**config.mk**
```make
export PLATFORM = asap7
export DESIGN_NAME = coherent_dcache_ctrl_flat
export DESIGN_NICKNAME = d
export VERILOG_FILES = /design/src/rtl/coherent_dcache_ctrl_if.sv /design/src/rtl/coherent_dcache_ctrl.sv /design/src/flat_wrapper.sv
export SDC_FILE = /design/constraint.sdc
export NUM_CORES = 1
export LEC_CHECK = 0
export BUFFER_PORTS_ARGS = -buffer_cell BUFx2_ASAP7_75t_R
export CAP_MARGIN = 10
export CORE_MARGIN = 3
export CORE_UTILIZATION = 40
export CORNER = BC
export DETAILED_ROUTE_END_ITERATION = 12
export PLACE_DENSITY_LB_ADDON = 0.1
export SLEW_MARGIN = 30
export SYNTH_ARGS = -nofsm -noshare
export SYNTH_HDL_FRONTEND = slang
export SYNTH_SLANG_ARGS = --single-unit
export TNS_END_PERCENT = 5
```
**constraint.sdc**
```tcl
# times in ps, capacitances in fF
create_clock -name CLK -period 760 [get_ports CLK]
set_clock_uncertainty 20 [all_clocks]
set_input_delay 76 -clock CLK [delete_from_list [all_inputs] [get_ports CLK]]
set_output_delay 76 -clock CLK [all_outputs]
set_load 1 [all_outputs]
```
**src/rtl/coherent_dcache_ctrl_if.sv**
```systemverilog
// Signal bundle between one core, its coherent L1 data-cache controller and memory_control.
interface coherent_dcache_ctrl_if;
    logic        dmemREN;
    logic        dmemWEN;
    logic [31:0] dmemaddr;
    logic [31:0] dmemstore;
    logic [31:0] dmemload;
    logic        dhit;
    logic        dREN;
    logic        dWEN;
    logic [31:0] daddr;
    logic [31:0] dstore;
    logic [31:0] dload;
    logic        dwait;
    logic        cctrans;
    logic        ccwrite;
    logic        ccwait;
    logic        ccinv;
    logic [31:0] ccsnoopaddr;

    // Handshakes: the core holds dmemREN/dmemWEN (and address/data) until the cycle dhit is high;
    // the cache holds dREN/dWEN/daddr/dstore until an edge where dwait is low (transfer accepted);
    // memory_control holds ccwait high for the duration of a snoop and ccinv/ccsnoopaddr with it.
    modport master (
        input  dmemREN, dmemWEN, dmemaddr, dmemstore, dload, dwait, ccwait, ccinv, ccsnoopaddr,
        output dmemload, dhit, dREN, dWEN, daddr, dstore, cctrans, ccwrite
    );
    modport slave (
        output dmemREN, dmemWEN, dmemaddr, dmemstore, dload, dwait, ccwait, ccinv, ccsnoopaddr,
        input  dmemload, dhit, dREN, dWEN, daddr, dstore, cctrans, ccwrite
    );
endinterface

```
**src/rtl/coherent_dcache_ctrl.sv**
```systemverilog
// Direct-mapped, one-word-per-line MSI L1 data-cache controller for one core.
// Optional hit/miss counters are enabled with the DCACHE_HITCOUNT_EN macro.
module coherent_dcache_ctrl #(
    parameter int SETS  = 16,
    parameter int CPUID = 0
) (
    input  logic                   CLK,
    input  logic                   nRST,
    coherent_dcache_ctrl_if.master bus,
    output logic [2:0]             state_dbg,
    output logic [7:0]             cpuid_dbg
`ifdef DCACHE_HITCOUNT_EN
    ,
    output logic [31:0]            hitcount,
    output logic [31:0]            misscount
`endif
);
    localparam int IDXW = $clog2(SETS);
    localparam int TAGW = 30 - IDXW;

    typedef enum logic [2:0] {IDLE, EVICT, FETCH, SNOOP, SNOOP_WB} state_t;
    typedef enum logic [1:0] {LN_I, LN_S, LN_M} line_t;

    state_t          state, next_state;
    line_t           ln_st   [SETS];
    logic [TAGW-1:0] ln_tag  [SETS];
    logic [31:0]     ln_data [SETS];

    logic [IDXW-1:0] req_idx, snp_idx, upd_idx;
    logic [TAGW-1:0] req_tag, snp_tag;
    logic            req_any, req_wr, req_hit, snp_hit;
    logic            st_we, tag_we, data_we;
    line_t           upd_st;
    logic [31:0]     upd_data;
    logic            unused_addr_lsbs;

    assign req_idx = bus.dmemaddr[2+IDXW-1:2];
    assign req_tag = bus.dmemaddr[31:2+IDXW];
    assign snp_idx = bus.ccsnoopaddr[2+IDXW-1:2];
    assign snp_tag = bus.ccsnoopaddr[31:2+IDXW];
    assign req_wr  = bus.dmemWEN;
    assign req_any = bus.dmemREN | bus.dmemWEN;
    assign req_hit = (ln_st[req_idx] != LN_I) && (ln_tag[req_idx] == req_tag);
    assign snp_hit = (ln_st[snp_idx] != LN_I) && (ln_tag[snp_idx] == snp_tag);

    assign unused_addr_lsbs = ^{bus.dmemaddr[1:0], bus.ccsnoopaddr[1:0]};
    assign state_dbg        = state;
    assign cpuid_dbg        = 8'(CPUID);

    always_ff @(posedge CLK or negedge nRST) begin
        if (!nRST) begin
            state <= IDLE;
            for (int i = 0; i < SETS; i++) ln_st[i] <= LN_I;
        end else begin
            state <= next_state;
            if (st_we) ln_st[upd_idx] <= upd_st;
        end
    end

    // Tag and data carry no reset: a line in I is never read for a hit.
    always_ff @(posedge CLK) begin
        if (tag_we)  ln_tag[upd_idx]  <= req_tag;
        if (data_we) ln_data[upd_idx] <= upd_data;
    end

    always_comb begin
        next_state   = state;
        bus.dhit     = 1'b0;
        bus.dmemload = 32'h0;
        bus.dREN     = 1'b0;
        bus.dWEN     = 1'b0;
        bus.daddr    = 32'h0;
        bus.dstore   = 32'h0;
        bus.cctrans  = 1'b0;
        bus.ccwrite  = 1'b0;
        st_we        = 1'b0;
        tag_we       = 1'b0;
        data_we      = 1'b0;
        upd_idx      = req_idx;
        upd_st       = LN_I;
        upd_data     = bus.dmemstore;
        case (state)
            IDLE: begin
                if (bus.ccwait) begin
                    next_state = SNOOP;
                end else if (req_any) begin
                    if (req_hit && !req_wr) begin
                        bus.dhit     = 1'b1;
                        bus.dmemload = ln_data[req_idx];
                    end else if (req_hit && ln_st[req_idx] == LN_M) begin
                        bus.dhit = 1'b1;
                        data_we  = 1'b1;
                    end else if (req_hit || ln_st[req_idx] != LN_M) begin
                        // Upgrade from S, or a miss whose victim is clean.
                        next_state = FETCH;
                    end else begin
                        next_state = EVICT;
                    end
                end
            end
            EVICT: begin
                bus.dWEN   = 1'b1;
                bus.daddr  = {ln_tag[req_idx], req_idx, 2'b00};
                bus.dstore = ln_data[req_idx];
                if (!bus.dwait) begin
                    st_we      = 1'b1;
                    upd_st     = LN_I;
                    next_state = FETCH;
                end
            end
            FETCH: begin
                bus.cctrans = 1'b1;
                bus.dREN    = 1'b1;
                bus.ccwrite = req_wr;
                bus.daddr   = {bus.dmemaddr[31:2], 2'b00};
                if (!bus.dwait) begin
                    st_we      = 1'b1;
                    tag_we     = 1'b1;
                    data_we    = 1'b1;
                    upd_st     = req_wr ? LN_M : LN_S;
                    upd_data   = req_wr ? bus.dmemstore : bus.dload;
                    next_state = IDLE;
                end
            end
            SNOOP: begin
                upd_idx = snp_idx;
                if (snp_hit && ln_st[snp_idx] == LN_M) begin
                    next_state = SNOOP_WB;
                end else begin
                    if (snp_hit && bus.ccinv) begin
                        st_we  = 1'b1;
                        upd_st = LN_I;
                    end
                    if (!bus.ccwait) next_state = IDLE;
                end
            end
            SNOOP_WB: begin
                upd_idx    = snp_idx;
                bus.dWEN   = 1'b1;
                bus.daddr  = {bus.ccsnoopaddr[31:2], 2'b00};
                bus.dstore = ln_data[snp_idx];
                if (!bus.dwait) begin
                    st_we      = 1'b1;
                    upd_st     = bus.ccinv ? LN_I : LN_S;
                    next_state = IDLE;
                end
            end
            default: next_state = IDLE;
        endcase
    end

`ifdef DCACHE_HITCOUNT_EN
    // after_fill marks the IDLE cycle whose dhit is the completion of a fill, not a pure hit.
    logic after_fill;

    always_ff @(posedge CLK or negedge nRST) begin
        if (!nRST) begin
            hitcount   <= 32'h0;
            misscount  <= 32'h0;
            after_fill <= 1'b0;
        end else begin
            if (bus.dhit && !after_fill) hitcount <= hitcount + 32'd1;
            if (next_state == FETCH && state != FETCH) misscount <= misscount + 32'd1;
            if (state == FETCH && !bus.dwait) after_fill <= 1'b1;
            else if (state == IDLE && !bus.ccwait) after_fill <= 1'b0;
        end
    end
`endif
endmodule
```
**src/flat_wrapper.sv**
```systemverilog
// flat-port wrapper written by rule: the top's interface ports become plain ports
module coherent_dcache_ctrl_flat 
#(
    parameter int SETS  = 16,
    parameter int CPUID = 0
)
  (CLK, nRST, state_dbg, cpuid_dbg, bus_dmemREN, bus_dmemWEN, bus_dmemaddr, bus_dmemstore, bus_dload, bus_dwait, bus_ccwait, bus_ccinv, bus_ccsnoopaddr, bus_dmemload, bus_dhit, bus_dREN, bus_dWEN, bus_daddr, bus_dstore, bus_cctrans, bus_ccwrite);
  coherent_dcache_ctrl_if bus_i ();
  input  logic CLK;
  input  logic nRST;
  output logic [2:0] state_dbg;
  output logic [7:0] cpuid_dbg;
  input wire logic [$bits(bus_i.dmemREN)-1:0] bus_dmemREN;
  input wire logic [$bits(bus_i.dmemWEN)-1:0] bus_dmemWEN;
  input wire logic [$bits(bus_i.dmemaddr)-1:0] bus_dmemaddr;
  input wire logic [$bits(bus_i.dmemstore)-1:0] bus_dmemstore;
  input wire logic [$bits(bus_i.dload)-1:0] bus_dload;
  input wire logic [$bits(bus_i.dwait)-1:0] bus_dwait;
  input wire logic [$bits(bus_i.ccwait)-1:0] bus_ccwait;
  input wire logic [$bits(bus_i.ccinv)-1:0] bus_ccinv;
  input wire logic [$bits(bus_i.ccsnoopaddr)-1:0] bus_ccsnoopaddr;
  output wire logic [$bits(bus_i.dmemload)-1:0] bus_dmemload;
  output wire logic [$bits(bus_i.dhit)-1:0] bus_dhit;
  output wire logic [$bits(bus_i.dREN)-1:0] bus_dREN;
  output wire logic [$bits(bus_i.dWEN)-1:0] bus_dWEN;
  output wire logic [$bits(bus_i.daddr)-1:0] bus_daddr;
  output wire logic [$bits(bus_i.dstore)-1:0] bus_dstore;
  output wire logic [$bits(bus_i.cctrans)-1:0] bus_cctrans;
  output wire logic [$bits(bus_i.ccwrite)-1:0] bus_ccwrite;
  assign bus_i.dmemREN = bus_dmemREN;
  assign bus_i.dmemWEN = bus_dmemWEN;
  assign bus_i.dmemaddr = bus_dmemaddr;
  assign bus_i.dmemstore = bus_dmemstore;
  assign bus_i.dload = bus_dload;
  assign bus_i.dwait = bus_dwait;
  assign bus_i.ccwait = bus_ccwait;
  assign bus_i.ccinv = bus_ccinv;
  assign bus_i.ccsnoopaddr = bus_ccsnoopaddr;
  assign bus_dmemload = bus_i.dmemload;
  assign bus_dhit = bus_i.dhit;
  assign bus_dREN = bus_i.dREN;
  assign bus_dWEN = bus_i.dWEN;
  assign bus_daddr = bus_i.daddr;
  assign bus_dstore = bus_i.dstore;
  assign bus_cctrans = bus_i.cctrans;
  assign bus_ccwrite = bus_i.ccwrite;
  coherent_dcache_ctrl #(.SETS(SETS), .CPUID(CPUID)) u_core (.CLK(CLK), .nRST(nRST), .bus(bus_i), .state_dbg(state_dbg), .cpuid_dbg(cpuid_dbg));
endmodule
```
**asap7_excerpts/config.mk**
```make
# From asap7/config.mk (excerpt)
# The design's config.mk overrides what is set with ?=.
export DONT_USE_CELLS          = *x1p*_ASAP7* *xp*_ASAP7*
export DONT_USE_CELLS          += SDF* ICG*
export PLACE_DENSITY ?= 0.60
export MIN_ROUTING_LAYER       ?= M2
export MIN_CLK_ROUTING_LAYER   ?= M4
export MAX_ROUTING_LAYER       ?= M7
```
**asap7_excerpts/tech.lef**
```lef
# From asap7/lef/asap7_tech_1x_201209.lef (excerpt)
LAYER M1
  TYPE ROUTING ;
  DIRECTION VERTICAL ;
  PITCH 0.036 ;
  WIDTH 0.018 ;
END M1
LAYER M2
  TYPE ROUTING ;
  DIRECTION HORIZONTAL ;
  WIDTH 0.018 ;
  PITCH 0.045 0.036 ;
END M2
LAYER M3
  TYPE ROUTING ;
  DIRECTION VERTICAL ;
  PITCH 0.036 ;
  WIDTH 0.018 ;
END M3
LAYER M4
  TYPE ROUTING ;
  DIRECTION HORIZONTAL ;
  PITCH 0.048 ;
  WIDTH 0.024 ;
END M4
LAYER M5
  TYPE ROUTING ;
  DIRECTION VERTICAL ;
  PITCH 0.048 ;
  WIDTH 0.024 ;
END M5
LAYER M6
  TYPE ROUTING ;
  DIRECTION HORIZONTAL ;
  PITCH 0.064 ;
  WIDTH 0.032 ;
END M6
LAYER M7
  TYPE ROUTING ;
  DIRECTION VERTICAL ;
  PITCH 0.064 ;
  WIDTH 0.032 ;
  TYPE ROUTING ;
  DIRECTION VERTICAL ;
END M7
# From asap7/lef/asap7sc7p5t_28_R_1x_220121a.lef (excerpt)
SITE asap7sc7p5t
  CLASS CORE ;
  SIZE 0.054 BY 0.270 ;
END asap7sc7p5t
```
**asap7_excerpts/setRC.tcl**
```tcl
# From asap7/setRC.tcl (excerpt)
# kohm/um and fF/um, for estimates until the routed wires are extracted.
set_layer_rc -layer M2 -resistance 4.62311E-02 -capacitance 1.84542E-01
set_layer_rc -layer M3 -resistance 3.63251E-02 -capacitance 1.53955E-01
set_layer_rc -layer M4 -resistance 2.03083E-02 -capacitance 1.89434E-01
set_layer_rc -layer M5 -resistance 1.93005E-02 -capacitance 1.71593E-01
set_layer_rc -layer M6 -resistance 1.18619E-02 -capacitance 1.76146E-01
set_layer_rc -layer M7 -resistance 1.25311E-02 -capacitance 1.47030E-01
set_wire_rc -signal -resistance 3.23151E-02 -capacitance 1.73323E-01
set_wire_rc -clock -resistance 5.13971E-02 -capacitance 1.44549E-01
```
**asap7_excerpts/cells.lib**
```liberty
/* An excerpt, not the whole library; the values are those that the flow read. It holds, for a
   selection of cell families, the type with the most total area after synthesis of the first run.
   Some cells of the worst setup path after layout of the first run are included. Some of that
   path's arcs have their delay table, with only the index points near the path's slews and loads.
   Where several tables fit an arc's edges, the slowest sets its delay; tables that set no delay on
   this path are left out. The other tables are samples, cut to their first index points. All files
   have the units and conditions of the first. Everything else is left out. */
/* asap7/lib/NLDM/asap7sc7p5t_AO_RVT_FF_nldm_211120.lib.gz */
library (asap7sc7p5t_AO_RVT_FF_nldm_211120) {
  delay_model : table_lookup;
  capacitive_load_unit (1,ff);
  leakage_power_unit : "1pW";
  time_unit : "1ps";
  voltage_unit : "1V";
  nom_temperature : 0;
  nom_voltage : 0.77;
  operating_conditions (PVT_0P77V_0C) {
    process : 1;
    temperature : 0;
    voltage : 0.77;
  }
  power_lut_template (power_template_7x7_x1) {
    variable_1 : input_transition_time;
    variable_2 : total_output_net_capacitance;
  }
  cell (AO21x1_ASAP7_75t_R) {
    area : 0.08748;
    leakage_power () {
      value : 82.0151;
    }
    pin (Y) {
      direction : output;
      function : "(A1 * A2) + (B)";
      internal_power () {
        related_pin : "B";
        when : "(!A1 * !A2)";
        rise_power (power_template_7x7_x1) {
          index_1 ("5, 10");
          index_2 ("0.72, 1.44");
          values ( \
            "0.124563, 0.130423", \
            "0.118582, 0.123404" \
          );
        }
      }
    }
    pin (A1) {
      direction : input;
      capacitance : 0.620008;
    }
    pin (A2) {
      direction : input;
      capacitance : 0.634173;
    }
    pin (B) {
      direction : input;
      capacitance : 0.634463;
    }
  }
}
/* asap7/lib/NLDM/asap7sc7p5t_INVBUF_RVT_FF_nldm_220122.lib.gz */
library (asap7sc7p5t_INVBUF_RVT_FF_nldm_211120) {
  lu_table_template (delay_template_7x7_x1) {
    variable_1 : input_net_transition;
    variable_2 : total_output_net_capacitance;
  }
  cell (BUFx3_ASAP7_75t_R) {
    area : 0.08748;
    pin (Y) {
      direction : output;
      function : "A";
      timing () {
        related_pin : "A";
        timing_sense : positive_unate;
        timing_type : combinational;
        cell_fall (delay_template_7x7_x1) {
          index_1 ("5, 10, 20");
          index_2 ("46.08, 92.16");
          values ( \
            "48.2728, 83.9723", \
            "49.9048, 85.5989", \
            "52.977, 88.6855" \
          );
        }
      }
    }
    pin (A) {
      direction : input;
      capacitance : 0.693513;
    }
  }
}
/* asap7/lib/NLDM/asap7sc7p5t_OA_RVT_FF_nldm_211120.lib.gz */
library (asap7sc7p5t_OA_RVT_FF_nldm_211120) {
  lu_table_template (delay_template_7x7_x1) {
    variable_1 : input_net_transition;
    variable_2 : total_output_net_capacitance;
  }
  cell (OA211x2_ASAP7_75t_R) {
    area : 0.11664;
    leakage_power () {
      value : 109.87;
    }
    pin (Y) {
      direction : output;
      function : "(A1 * B * C) + (A2 * B * C)";
      timing () {
        related_pin : "B";
        timing_sense : positive_unate;
        timing_type : combinational;
        when : "(A1 * A2 * C)";
        cell_fall (delay_template_7x7_x1) {
          index_1 ("80, 160");
          index_2 ("1.44, 2.88");
          values ( \
            "48.6831, 51.7503", \
            "65.2794, 68.6959" \
          );
        }
      }
    }
    pin (A1) {
      direction : input;
      capacitance : 0.541166;
    }
    pin (A2) {
      direction : input;
      capacitance : 0.570419;
    }
    pin (B) {
      direction : input;
      capacitance : 0.437017;
    }
    pin (C) {
      direction : input;
      capacitance : 0.447261;
    }
  }
}
/* asap7/lib/NLDM/asap7sc7p5t_SIMPLE_RVT_FF_nldm_211120.lib.gz */
library (asap7sc7p5t_SIMPLE_RVT_FF_nldm_250407) {
  lu_table_template (delay_template_7x7) {
    variable_1 : input_net_transition;
    variable_2 : total_output_net_capacitance;
  }
  cell (AND3x1_ASAP7_75t_R) {
    area : 0.08748;
    pin (Y) {
      direction : output;
      function : "(A * B * C)";
      timing () {
        related_pin : "C";
        timing_sense : positive_unate;
        timing_type : combinational;
        cell_fall (delay_template_7x7) {
          index_1 ("10, 20, 40");
          index_2 ("0.72, 1.44, 2.88");
          values ( \
            "13.1027, 15.0537, 18.5917", \
            "15.9746, 17.9579, 21.5274", \
            "20.0091, 22.0642, 25.6933" \
          );
        }
      }
    }
    pin (A) {
      direction : input;
      capacitance : 0.653322;
    }
    pin (B) {
      direction : input;
      capacitance : 0.612447;
    }
    pin (C) {
      direction : input;
      capacitance : 0.645417;
    }
  }
  cell (NAND2x1_ASAP7_75t_R) {
    area : 0.08748;
    cell_leakage_power : 73.0228;
    leakage_power () {
      value : 73.0228;
    }
    pin (Y) {
      direction : output;
      function : "(!A) + (!B)";
    }
    pin (A) {
      direction : input;
      capacitance : 1.07898;
    }
    pin (B) {
      direction : input;
      capacitance : 1.08055;
    }
  }
  cell (NOR2x1_ASAP7_75t_R) {
    area : 0.08748;
    pin (Y) {
      direction : output;
      function : "(!A * !B)";
      timing () {
        related_pin : "B";
        timing_sense : negative_unate;
        timing_type : combinational;
        cell_rise (delay_template_7x7) {
          index_1 ("5, 10, 20, 40, 80");
          index_2 ("0.72, 1.44, 2.88");
          values ( \
            "5.97304, 7.93538, 11.7201", \
            "7.35075, 9.4301, 13.2457", \
            "9.11875, 11.9025, 16.3684", \
            "11.4874, 15.1058, 20.9371", \
            "14.5919, 19.3293, 27.0275" \
          );
        }
      }
    }
    pin (A) {
      direction : input;
      capacitance : 1.08944;
    }
    pin (B) {
      direction : input;
      capacitance : 1.10419;
    }
  }
  cell (OR4x1_ASAP7_75t_R) {
    area : 0.10206;
    pin (Y) {
      direction : output;
      function : "(A) + (B) + (C) + (D)";
      timing () {
        related_pin : "D";
        timing_sense : positive_unate;
        timing_type : combinational;
        cell_fall (delay_template_7x7) {
          index_1 ("20, 40");
          index_2 ("2.88, 5.76, 11.52");
          values ( \
            "35.3639, 43.2724, 57.4055", \
            "37.8695, 45.8455, 59.9948" \
          );
        }
      }
    }
    pin (A) {
      direction : input;
      capacitance : 0.65693;
    }
    pin (B) {
      direction : input;
      capacitance : 0.613645;
    }
    pin (C) {
      direction : input;
      capacitance : 0.612334;
    }
    pin (D) {
      direction : input;
      capacitance : 0.630443;
    }
  }
  cell (XNOR2x2_ASAP7_75t_R) {
    area : 0.16038;
    pin (Y) {
      direction : output;
      function : "(A * B) + (!A * !B)";
      timing () {
        related_pin : "B";
        timing_sense : negative_unate;
        timing_type : combinational;
        when : "!A";
        cell_fall (delay_template_7x7) {
          index_1 ("10, 20");
          index_2 ("1.44, 2.88");
          values ( \
            "25.7601, 28.3497", \
            "27.6704, 30.2613" \
          );
        }
      }
    }
    pin (A) {
      direction : input;
      capacitance : 1.08224;
    }
    pin (B) {
      direction : input;
      capacitance : 1.01434;
    }
  }
}
/* asap7/lib/NLDM/asap7sc7p5t_SEQ_RVT_FF_nldm_220123.lib */
library (asap7sc7p5t_SEQ_RVT_FF_nldm_220123) {
  power_lut_template (passive_power_template_7x1) {
    variable_1 : input_transition_time;
  }
  cell (DFFHQNx1_ASAP7_75t_R) {
    area : 0.2916;
    leakage_power () {
      value : 150.698;
    }
    pin (QN) {
      direction : output;
      function : "IQN";
    }
    pin (CLK) {
      direction : input;
      capacitance : 0.52201;
      internal_power () {
        when : "(!D * !QN)";
        fall_power (passive_power_template_7x1) {
          index_1 ("5, 10");
          values ( \
            "0.729938, 0.724046" \
          );
        }
      }
    }
    pin (D) {
      direction : input;
      capacitance : 0.62135;
    }
    ff (IQN,IQNN) {
      clocked_on : "CLK";
      next_state : "!D";
    }
  }
}
```
; Cells and area after synthesis of the first run, for the excerpt's cell types
[synth_cell_usage]
columns = cell, count, area_um2
row1 = DFFHQNx1, 928, 270.605
row2 = AO21x1, 1223, 106.988
row3 = OA211x2, 702, 81.881
row4 = NAND2x1, 766, 67.010
row5 = NOR2x1, 498, 43.565
row6 = AND3x1, 351, 30.705
row7 = BUFx3, 34, 2.974
row8 = OR4x1, 29, 2.960
row9 = XNOR2x2, 6, 0.962
row10 = types not in the excerpt (34), 2982, 263.052
row11 = total, 7519, 870.703

; Cell delays on the worst setup path of the routed design of the first run
; Loads are pin plus wire capacitance. Wire resistance can move a delay away from a plain table lookup.
[layout_path_start]
path_type = input-to-output
port_arrival_ps = 76.0
[layout_arcs]
columns = cell, pins, edges, wire_delay_in_ps, in_slew_ps, fanout, load_cap_fF, cell_delay_ps, out_arrival_ps
row1 = BUFx5, A -> Y, rise -> rise, 0.1, 0.3, 58, 58.02, 31.9, 108.0
row2 = INVx3, A -> Y, rise -> fall, 30.6, 121.9, 2, 1.37, 9.8, 148.3
row3 = BUFx3, A -> Y, fall -> fall, 0.1, 17.6, 58, 55.84, 47.1, 195.5
row4 = OA211x2, B -> Y, fall -> fall, 18.6, 121.8, 1, 0.94, 56.2, 270.3
row5 = OR3x1, C -> Y, fall -> fall, 0.1, 13.0, 3, 2.57, 26.9, 297.3
row6 = AND3x1, C -> Y, fall -> fall, 0.3, 19.5, 2, 2.00, 19.1, 316.7
row7 = NOR2x1, B -> Y, fall -> rise, 0.1, 14.6, 1, 1.73, 11.3, 328.1
row8 = XNOR2x2, B -> Y, rise -> fall, 0.3, 15.3, 1, 2.48, 28.4, 356.8
row9 = OR5x1, C -> Y, fall -> fall, 0.8, 13.0, 1, 2.60, 38.3, 395.9
row10 = OR4x1, D -> Y, fall -> fall, 0.7, 22.1, 3, 4.90, 40.3, 436.9
row11 = NOR2x1, B -> Y, fall -> rise, 1.8, 33.4, 1, 1.06, 12.3, 451.0
row12 = BUFx3, A -> Y, rise -> rise, 0.1, 15.6, 33, 30.97, 22.0, 473.1
row13 = AND3x1, A -> Y, rise -> rise, 35.8, 125.0, 1, 1.19, 33.7, 542.5
row14 = BUFx2, A -> Y, rise -> rise, 0.2, 13.7, 1, 1.83, 15.9, 558.6
[layout_capture]
arrival_time_ps = 558.9
t_required_ps = 664.0
path_slack_ps = 105.1

==> results.tsv, run 1 <==
metric	value	unit
p_per_area	12160	nW/µm²
syn_to_final_growth	2.865	%
cpMaxStageDelayCell	OA211x2	
ys.flop_type	DFFHQNx1	
drt-total-wl	30410	µm
hold_path_class	in2reg	
seq_area_frac_synth	32.60	%
hold_viol_final	0	
drtPass1Iterations	5	
grt_overflow	0	
wl_per_cell	3.937	µm
relSlewSlack	24.45	%
fin_nets	7388	
fmax	1.527	GHz
detailed_place.area	858.0	µm²
io_buffer_count	232	
drive_gt1_share	28.65	%
ant_nets	0	
drt_iter0_drc	1762	
ys_ff_latch	963	
placeableCoreArea	2152	µm²
cp.arrival	559	ps
status	complete, no violations	
clock_latency	82	ps
yosysWarningCount	1	
cp-end-kind	output pin	
crit_chain	BUFx5, INVx3, BUFx3, OA211x2, OR3x1, AND3x1, NOR2x1, XNOR2x2, OR5x1, OR4x1, NOR2x1, BUFx3, AND3x1, BUFx2	
cts_resized	0	
cts.sinks	963	
synth_area	870.7	µm²
vias_per_cell	9.240	
synthArstFlopShare	3.634	%
drc_errors	0	
worstSetupStartpointType	primary input	
grt_pass1_wl	41410	µm
tightest_slew	241.7	ps
cts_tree	built	
place.gp.congestion	0.5860	
required	664	ps
cts_max_path_buffers	3	
cp_slowest_stage_delay	56	ps
htree_num_levels	2	
die_height	52.66	µm
min_period	655.0	ps
vias	71390	
cts_inserted_buffers	55	
peakVddDrop	3275	µV
fp.dieW	52.66	µm
row_count	171	
finalInstanceArea	895.6	µm²
critPathKind	in2out	
setup_viol	0	
cts-root-buf	BUFx16f	
layout_common_cells	AO21x1 (1222), DFFHQNx1 (928), NAND2x1 (763)	
die_area	2773	µm²
pin_count	247	
diodes	0	
worst-path-max-fanout	58	
clk_pin_slew	15	ps
leakage	568.8	nW
track_usage	12.44	%
layout_commonest_cell	AO21x1	
initial_core_util	40.47	%
place_inst	7581	
grt_max_degree	139	
syn_inst	7519	
max-cap-violations	0	
avgSynthCellArea	0.1158	µm²
first_global_vias	58900	
netlist-cell-type-count	43	
finalMaxSlewViolations	0	
fin_crit_sh	86.18	%
finalSetupTns	0	ps
rsz0062_at_grt	no	
dp_hpwl	17900	µm
final_cells	7726	
==> power by group <==
part | internal [mW] | switching, mW | total [mW]
clock network | 1.15 | 0.756 | 1.90
registers | 3.69 | 0.823 | 4.51
logic | 2.51 | 1.96 | 4.47
==> sequential cells by signal, indices dropped and copies added, names as in the netlist <==
signal,count
u_core.ln_data,512
u_core.ln_tag,416
u_core.ln_st,32
u_core.state_dbg,3
==> path summary, 6_finish.rpt <==
path / from / end / slack, ps / depth (start not counted)
max in group asynchronous: nRST / u_core.ln_st[10]$_DFFE_PN0P_ / 653 / 5
hold / removal: bus_dmemaddr[15] / u_core.ln_tag[14][9]$_DFFE_PP_ / 16 / 2
hold reg to reg: u_core.ln_st[7]$_DFFE_PN0P_ / u_core.ln_st[7]$_DFFE_PN0P_ / 20 / 1
min in group asynchronous: nRST / u_core.ln_st[5]$_DFFE_PN0P_ / 23 / 5
setup / recovery: bus_dmemaddr[3] / bus_dmemload[24] / 105 / 14
setup reg to reg: u_core.state_dbg[2]$_DFFE_PN0P_ / u_core.ln_data[4][26]$_DFFE_PP_ / 217 / 10
==> repair_timing <==
action	in CTS	in global routing
hold buffers	26	0
endpoints found under the hold margin	168	0
setup buffers	0	0
==> layer usage <==
| layer | wire (µm) | up-vias | GRT usage, % | part of all wire, % |
|---|---|---|---|---|
| M2 | 11740 | 41070 | 28.77 | 39 |
| M7 | 0 | - | 0 | 0 |
| M4 | 3026 | 330 | 3.023 | 9.9 |
| M1 | - | 25360 | - | - |
| M3 | 14970 | 4622 | 26.31 | 49 |
| M6 | 20 | 0 | 0 | 0.066 |
| M5 | 652 | 4 | 1.850 | 2.1 |
==> cell type report <==
| class | instances | area [µm²] |
|---|---|---|
| Fill cell | 11170 | 1256 |
| Multi-Input combinational cell | 5192 | 502.7 |
| Sequential cell | 963 | 283.9 |
| Timing Repair Buffer | 403 | 38.02 |
| Clock buffer | 88 | 29.19 |
| Inverter | 593 | 26.14 |
| Tap cell | 428 | 12.48 |
| Tie cell | 45 | 1.968 |
| Clock inverter | 14 | 1.239 |
==> cell usage after synthesis (2+ instances only) <==
| cell | number | area share [%] |
|---|---|---|
| BUFx4f | 2 | 0.027 |
| OR2x2 | 43 | 0.43 |
| OA211x2 | 702 | 9.4 |
| AO221x1 | 14 | 0.23 |
| BUFx6f | 14 | 0.23 |
| OA22x2 | 2 | 0.033 |
| INVx1 | 592 | 3.0 |
| NAND2x2 | 8 | 0.13 |
| OA21x2 | 531 | 6.2 |
| NOR3x1 | 5 | 0.092 |
| DFFHQNx1 | 928 | 31 |
| AOI21x1 | 168 | 2.3 |
| DFFASRHQNx1 | 35 | 1.5 |
| NAND3x1 | 8 | 0.15 |
| NOR2x1 | 498 | 5.0 |
| BUFx12f | 4 | 0.12 |
| AO22x1 | 67 | 1.0 |
| OAI21x1 | 31 | 0.42 |
| OA33x2 | 10 | 0.17 |
| AO32x1 | 3 | 0.040 |
| OR5x1 | 10 | 0.13 |
| AOI211x1 | 25 | 0.50 |
| XOR2x2 | 6 | 0.11 |
| BUFx3 | 34 | 0.34 |
| AND5x1 | 12 | 0.16 |
| AO222x2 | 17 | 0.34 |
| AO21x1 | 1223 | 12 |
| XNOR2x2 | 6 | 0.11 |
| AND3x1 | 351 | 3.5 |
| AO33x2 | 6 | 0.10 |
| NAND2x1 | 766 | 7.7 |
| AOI22x1 | 25 | 0.42 |
| OR4x1 | 29 | 0.34 |
| OR3x1 | 353 | 3.5 |
| AND4x1 | 39 | 0.46 |
| BUFx2 | 715 | 6.0 |
| AND2x2 | 231 | 2.3 |
==> worst max-delay path, delay by kind of cell <==
kind            cells  cell delay (ps)
buf+inv             5              127
simple gates        7              182
xor+xnor            1               28
compound gates      1               56
==> cells by family (layout without fill, tap and decap cells) <==
group / after synthesis / count (layout) / share of synthesized area [%]
compound gates: 2826 / 2826 / 33.47
xor+xnor: 12 / 12 / 0.2210
buf+inv: 1362 / 1098 / 9.692
flops: 963 / 963 / 32.60
other cells: 2 / 45 / 0.01005
simple gates: 2354 / 2354 / 24.01
==> stage by stage <==
stage	total power [mW]	hold WS [ps]	util, %	setup WS [ps]
after global placement	8.966	20.37	39.87	96.28
after CTS	10.86	0.09039	41.38	142.1
final	10.89	15.81	41.63	105.1
after detailed placement	8.996	20.37	39.88	92.73
after floorplan	8.474	18.22	-	281.9
after global routing	11.19	9.328	41.63	106.1
No activity file was read; power rests on OpenSTA's default activity.
==> run 2: changes to the inputs <==
--- a/config.mk
+++ b/config.mk
@@ -7,7 +7,7 @@
 export LEC_CHECK = 0
 export BUFFER_PORTS_ARGS = -buffer_cell BUFx2_ASAP7_75t_R
 export CAP_MARGIN = 10
-export CORE_MARGIN = 3
+export CORE_MARGIN = 1
 export CORE_UTILIZATION = 40
 export CORNER = BC
 export DETAILED_ROUTE_END_ITERATION = 12
==> results.tsv, run 2 (synthesis results as in run 1) <==
metric	value	unit	change
status	complete, no violations		
crit_start	bus_dmemaddr[2]		
die_height	48.66	µm	-7.6%
wl_m4	2935	µm	-3.0%
cts_tree	built		
row_count	172		+0.58%
leakage	565.8	nW	-0.53%
fin_nets	7378		-0.14%
cp-endpoint	bus_dmemload[8]		
finalSetupTns	0	ps	unchanged
initial_core_util	40.23	%	-0.24 points
detailed_place.area	858.0	µm²	about the same
hold_path_class	in2reg		
htree_num_levels	2		unchanged
crit_chain	BUFx8, INVx3, BUFx6f, AO21x1, AO22x1, OR3x1, AND2x2, AO222x2, OR5x1, OR4x1, NOR2x1, BUFx3, AND3x1, BUFx2		
worstSetupStartpointType	primary input		
layout_commonest_cell	AO21x1		
cts_inserted_buffers	54		-1.8%
cts.sinks	963		unchanged
finalMaxSlewViolations	0		unchanged
min_period	645.2	ps	-9.773 ps
worst-r2r-cell-count	10		unchanged
placeableCoreArea	2164	µm²	+0.59%
hold_ws	14.45	ps	-1.352 ps
drt-m2-wl	11320	µm	-3.6%
cts_setup_buffers	0		unchanged
cp-end-kind	output pin		
max-cap-violations	0		unchanged
timing.final.ws_setup	114.8	ps	+9.773 ps
grt_pass1_wl	40710	µm	-1.7%
track_usage	14.40	%	+2.0 points
vias_per_cell	9.257		+0.18%
finalInstanceArea	893.1	µm²	-0.28%
top_regs	u_core.ln_data x512, u_core.ln_tag x416, u_core.ln_st x32		
reg2reg_to	u_core.ln_data[11][21]$_DFFE_PP_		
syn_to_final_growth	2.572	%	
place.gp.congestion	0.5894		+0.58%
setup_viol	0		unchanged
clock_latency	85	ps	+2 ps
cp_slowest_stage_delay	49	ps	-8 ps
clk_pin_slew	14	ps	about the same
cpMaxStageDelayCell	INVx3		
dp_hpwl	17550	µm	-1.9%
vias	71440		+0.071%
ant_nets	0		unchanged
hold_viol_final	0		unchanged
fp.dieW	48.66	µm	-7.6%
p_per_area	12110	nW/µm²	-0.39%
drt-total-wl	29900	µm	-1.7%
worst-path-max-fanout	53		-8.6%
cts-root-buf	BUFx16f		
n_fill_cell	11130		-0.36%
regArea	283.9	µm²	unchanged
fin_crit_sh	84.89	%	-1.3 points
post-place-ws	93.16	ps	+0.4316 ps
layout_common_cells	AO21x1 (1222), DFFHQNx1 (928), NAND2x1 (763)		
grt_overflow	0		unchanged
drtPass1Iterations	5		unchanged
wl_m3	14860	µm	-0.71%
drt_iter0_drc	1635		-7.2%
critPathKind	in2out		
wl_per_cell	3.874	µm	-1.6%
grt_max_degree	127		-8.6%
multi_input_area	502.7	µm²	unchanged
worstReg2RegStart	u_core.state_dbg[2]$_DFFE_PN0P_		
first_global_vias	58970		+0.13%
die_area	2367	µm²	-15%
cp.arrival	549	ps	-10 ps
tightest_slew	264.5	ps	+22.72 ps
drc_errors	0		unchanged
largest-register	u_core.ln_data		
cts_max_path_buffers	3		unchanged
io_buffer_count	232		unchanged
relSlewSlack	17.35	%	-7.1 points
pin_count	247		unchanged
drive_gt1_share	28.54	%	-0.11 points
rsz0062_at_grt	no		
r2r_slack	198	ps	-20 ps
peakVddDrop	3494	µV	+6.7%
fmax	1.550	GHz	+1.5%
largest_register_ffs	512		unchanged
required	664	ps	about the same
diodes	0		unchanged
-- run 2: changes by cell type in the layout (fill, tap and decap cells not counted), sizes merged --
cell     previous run  this run
BUF               491       483
INV               607       603
CKINVDC             0         1
-- run 2: where the power goes --
group	internal [mW]	switching (mW)
Combinational	2.50	1.96
Clock	1.10	0.749
Sequential	3.69	0.823
Total	7.28	3.53
-- run 2: through the flow --
step / cells / utilization (%) / power [mW]
after CTS: 7704 / 41.08 / 10.78
after global placement: 7580 / 39.62 / 8.946
after detailed placement: 7582 / 39.64 / 8.973
after global routing: 7718 / 41.27 / 11.11
after floorplan: 7562 / - / 8.474
final: 7718 / 41.27 / 10.82
-- run 2: critical path: cells and delay by family --
kind | cells | cell delay, ps
AOI/OAI and AO/OA | 3 | 76
buffers and inverters | 5 | 147
and+or+nand+nor | 6 | 162
-- run 2: what timing repair did --
action                    4_1_cts  5_1_grt
hold endpoints to repair      120        0
hold buffers                   22        0
resized for setup               0        0
-- run 2: how the worst min path moves through the flow --
stage	from	endpoint	slack, ps	depth (start not counted)
4_1_cts	bus_dmemaddr[21]	u_core.ln_tag[9][15]$_DFFE_PP_	0.03	2
5_1_grt	bus_dmemstore[30]	u_core.ln_data[9][30]$_DFFE_PP_	8	4
3_3_place_gp	u_core.ln_st[21]$_DFFE_PN0P_	u_core.ln_st[21]$_DFFE_PN0P_	20	1
6_report	bus_dmemaddr[27]	u_core.ln_tag[6][21]$_DFFE_PP_	14	2
3_5_place_dp	u_core.ln_st[21]$_DFFE_PN0P_	u_core.ln_st[21]$_DFFE_PN0P_	20	1
2_1_floorplan	u_core.ln_st[1]$_DFFE_PN0P_	u_core.ln_st[1]$_DFFE_PN0P_	18	1
-- run 2: routing by layer --
metal	GRT usage, %	part of all wire, %
M7	0	0
M6	0	0
M5	2.622	2.6
M4	3.095	9.8
M2	33.41	38
M3	30.62	50
-- run 2: final cells by class --
cell class / instances / share of cell area (%)
multi-input combinational: 5192 / 56.29
clock inverter: 11 / 0.1469
sequential: 963 / 31.79
inverter: 593 / 2.927
timing repair buffer: 394 / 4.081
tie: 45 / 0.2204
tap: 431 / 1.407
clock buffer: 89 / 3.141
==> run 3: changes to the inputs <==
==> constraint.sdc (replaced) <==
# times in ps, capacitances in fF
create_clock -name CLK -period 625 [get_ports CLK]
set_clock_uncertainty 20 [all_clocks]
set_input_delay 62.5 -clock CLK [delete_from_list [all_inputs] [get_ports CLK]]
set_output_delay 62.5 -clock CLK [all_outputs]
set_load 1 [all_outputs]
==> results.tsv, run 3 (synthesis results as in run 1) <==
metric	value	unit	change
row_count	172		unchanged
diodes	0		unchanged
drt-total-wl	29990	µm	+0.27%
fin_nets	7512		+1.8%
clkPwrFrac	16.9	%	-0.2 points
grt_pass1_wl	41060	µm	+0.85%
drc_errors	0		unchanged
track_usage	14.50	%	+0.096 points
fin_crit_sh	94.13	%	
final_cells	7848		+1.7%
clock_latency	82	ps	-2 ps
first_global_vias	60010		+1.8%
die_height	48.66	µm	unchanged
cts_max_path_buffers	3		unchanged
wl_m4	3039	µm	+3.5%
dp_hpwl	17930	µm	+2.2%
hold_viol_final	0		unchanged
cp-end-kind	output pin		
status	complete, no violations		
drive_gt1_share	29.80	%	+1.3 points
relSlewSlack	21.01	%	+3.7 points
layout_commonest_cell	AO21x1		
placeableCoreArea	2164	µm²	unchanged
regArea	283.9	µm²	unchanged
p_seq_share	41.7	%	about the same
initial_core_util	40.23	%	unchanged
wl_per_cell	3.821	µm	-1.4%
grt_overflow	0		unchanged
ant_nets	0		unchanged
grt_max_degree	134		+5.5%
critPathMostFrequentCell	AND2x2		
multi_input_area	502.7	µm²	unchanged
comb_power_share	41.4	%	+0.2 points
largest_register_ffs	512		unchanged
cts.sinks	963		unchanged
max-cap-violations	0		unchanged
place.gp.congestion	0.5816		-1.3%
fp.dieW	48.66	µm	unchanged
drt-m2-wl	11400	µm	+0.73%
io_buffer_count	232		unchanged
intPower	8.885	mW	+22%
die_area	2367	µm²	unchanged
required	543	ps	-122 ps
wl_m3	15020	µm	+1.0%
cts-root-buf	BUFx16f		
pin_count	247		unchanged
peakVddDrop	3902	µV	+12%
tightest_slew	252.8	ps	-11.71 ps
path_delay_family	simple AND/OR/NAND/NOR gates		
cts_inserted_buffers	54		unchanged
clk_pin_slew	16	ps	+2 ps
htree_num_levels	2		unchanged
p_per_area	14590	nW/µm²	+20%
cp.arrival	506	ps	-43 ps
critPathKind	in2out		
cpMaxStageDelayCell	AND2x2		
p_switching	4.286	mW	+21%
largest-register	u_core.ln_data		
n_fill_cell	10960		-1.5%
place_inst	7639		+0.75%
worstSetupStartpointType	primary input		
highest_layer	M5		
crit_chain	BUFx8, BUFx6f, AND2x2, AO21x1, AO22x1, OR3x1, AND2x2, AO222x2, OR5x1, OR4x1, NOR2x1, BUFx3, AND3x1, BUFx2		
layout_common_cells	AO21x1 (1222), DFFHQNx1 (928), NAND2x1 (763)		
cts_resized	0		unchanged
leakage	574.9	nW	+1.6%
cts_tree	built		
hold_path_class	in2reg		
drtPass1Iterations	5		unchanged
drt_iter0_drc	1730		+5.8%
power.share.switching	32.54	%	-0.097 points
min_period	588.3	ps	
vias_per_cell	9.127		-1.4%
top_regs	u_core.ln_data x512, u_core.ln_tag x416, u_core.ln_st x32		
fmax	1.700	GHz	
cp_slowest_stage_delay	40	ps	-8 ps
path_buf_inv	4		-1
rsz0062_at_grt	no		
setup_viol	0		unchanged
vias	71630		+0.26%
worst-path-max-fanout	67		+26%
finalSetupTns	0	ps	unchanged
syn_to_final_growth	3.691	%	
finalMaxSlewViolations	0		unchanged
[run 3: cell types whose count changed in the layout (fill, tap and decap cells not counted), moves of 3 or more]
cell     change
BUFx16f      -8
BUFx2       +86
BUFx6f      +27
BUFx10       -3
BUFx3       +30
[run 3: metrics by stage]
stage / utilization, % / worst slack (ps) / cell area (µm²) / total power [mW] / hold slack (ps)
after floorplan: - / 173.9 / 872.6 / 10.30 / 18.22
after global placement: 39.94 / 35.96 / 864.3 / 10.91 / 20.27
after detailed placement: 39.95 / 37.58 / 864.7 / 10.94 / 20.27
after CTS: 41.65 / 56.89 / 901.3 / 13.14 / 0.2184
after global routing: 41.72 / 36.29 / 902.8 / 13.54 / 8.082
final: 41.72 / 36.67 / 902.8 / 13.17 / 14.51
[run 3: layout make-up]
class / instances / area share, %
clock inverter: 7 / 0.06783
multi-input combinational: 5192 / 55.68
timing repair buffer: 528 / 5.184
tie: 45 / 0.2180
inverter: 593 / 2.896
tap: 431 / 1.392
clock buffer: 89 / 3.117
sequential: 963 / 31.44
[run 3: repair_timing]
action                    CTS  global route
hold buffers              108             0
hold endpoints to repair  557             0
setup buffers               0             0
[run 3: layer usage]
metal / up-vias / GRT usage [%]
M1: 25610 / -
M2: 41040 / 33.94
M3: 4645 / 31.09
M4: 339 / 3.181
M5: 0 / 1.852
M6: 0 / 0
M7: - / 0
[run 3: path summary, 6_finish.rpt]
path                            slack (ps)  cells after the start                             end                            start
worst max-delay path                    37                     14                bus_dmemload[19]                  bus_dmemaddr[2]
worst min-delay path                    15                      4  u_core.ln_tag[4][20]$_DFFE_PP_                 bus_dmemaddr[26]
worst max register to register         112                     10  u_core.ln_data[4][2]$_DFFE_PP_  u_core.state_dbg[2]$_DFFE_PN0P_
worst min register to register          21                      1    u_core.ln_st[17]$_DFFE_PN0P_     u_core.ln_st[17]$_DFFE_PN0P_
max in group asynchronous              537                      4    u_core.ln_st[14]$_DFFE_PN0P_                             nRST
min in group asynchronous               19                      4     u_core.ln_st[0]$_DFFE_PN0P_                             nRST
[run 3: power groups by stage]
| stage | logic [mW] | clock network (mW) | registers (mW) |
|---|---|---|---|
| 5_1_grt | 5.67 | 2.30 | 5.56 |
| 3_5_place_dp | 5.37 | 0 | 5.57 |
| 2_1_floorplan | 4.82 | 0 | 5.49 |
| 6_report | 5.46 | 2.23 | 5.49 |
| 3_3_place_gp | 5.33 | 0 | 5.57 |
| 4_1_cts | 5.41 | 2.24 | 5.50 |
[run 3: worst register-to-register path, delay by kind of cell, from the launching register on]
family                 cells  stage delay, ps
and+or+nand+nor            6             308
buffers and inverters      2              62
AOI/OAI and AO/OA          2              60
DFF                        1              57
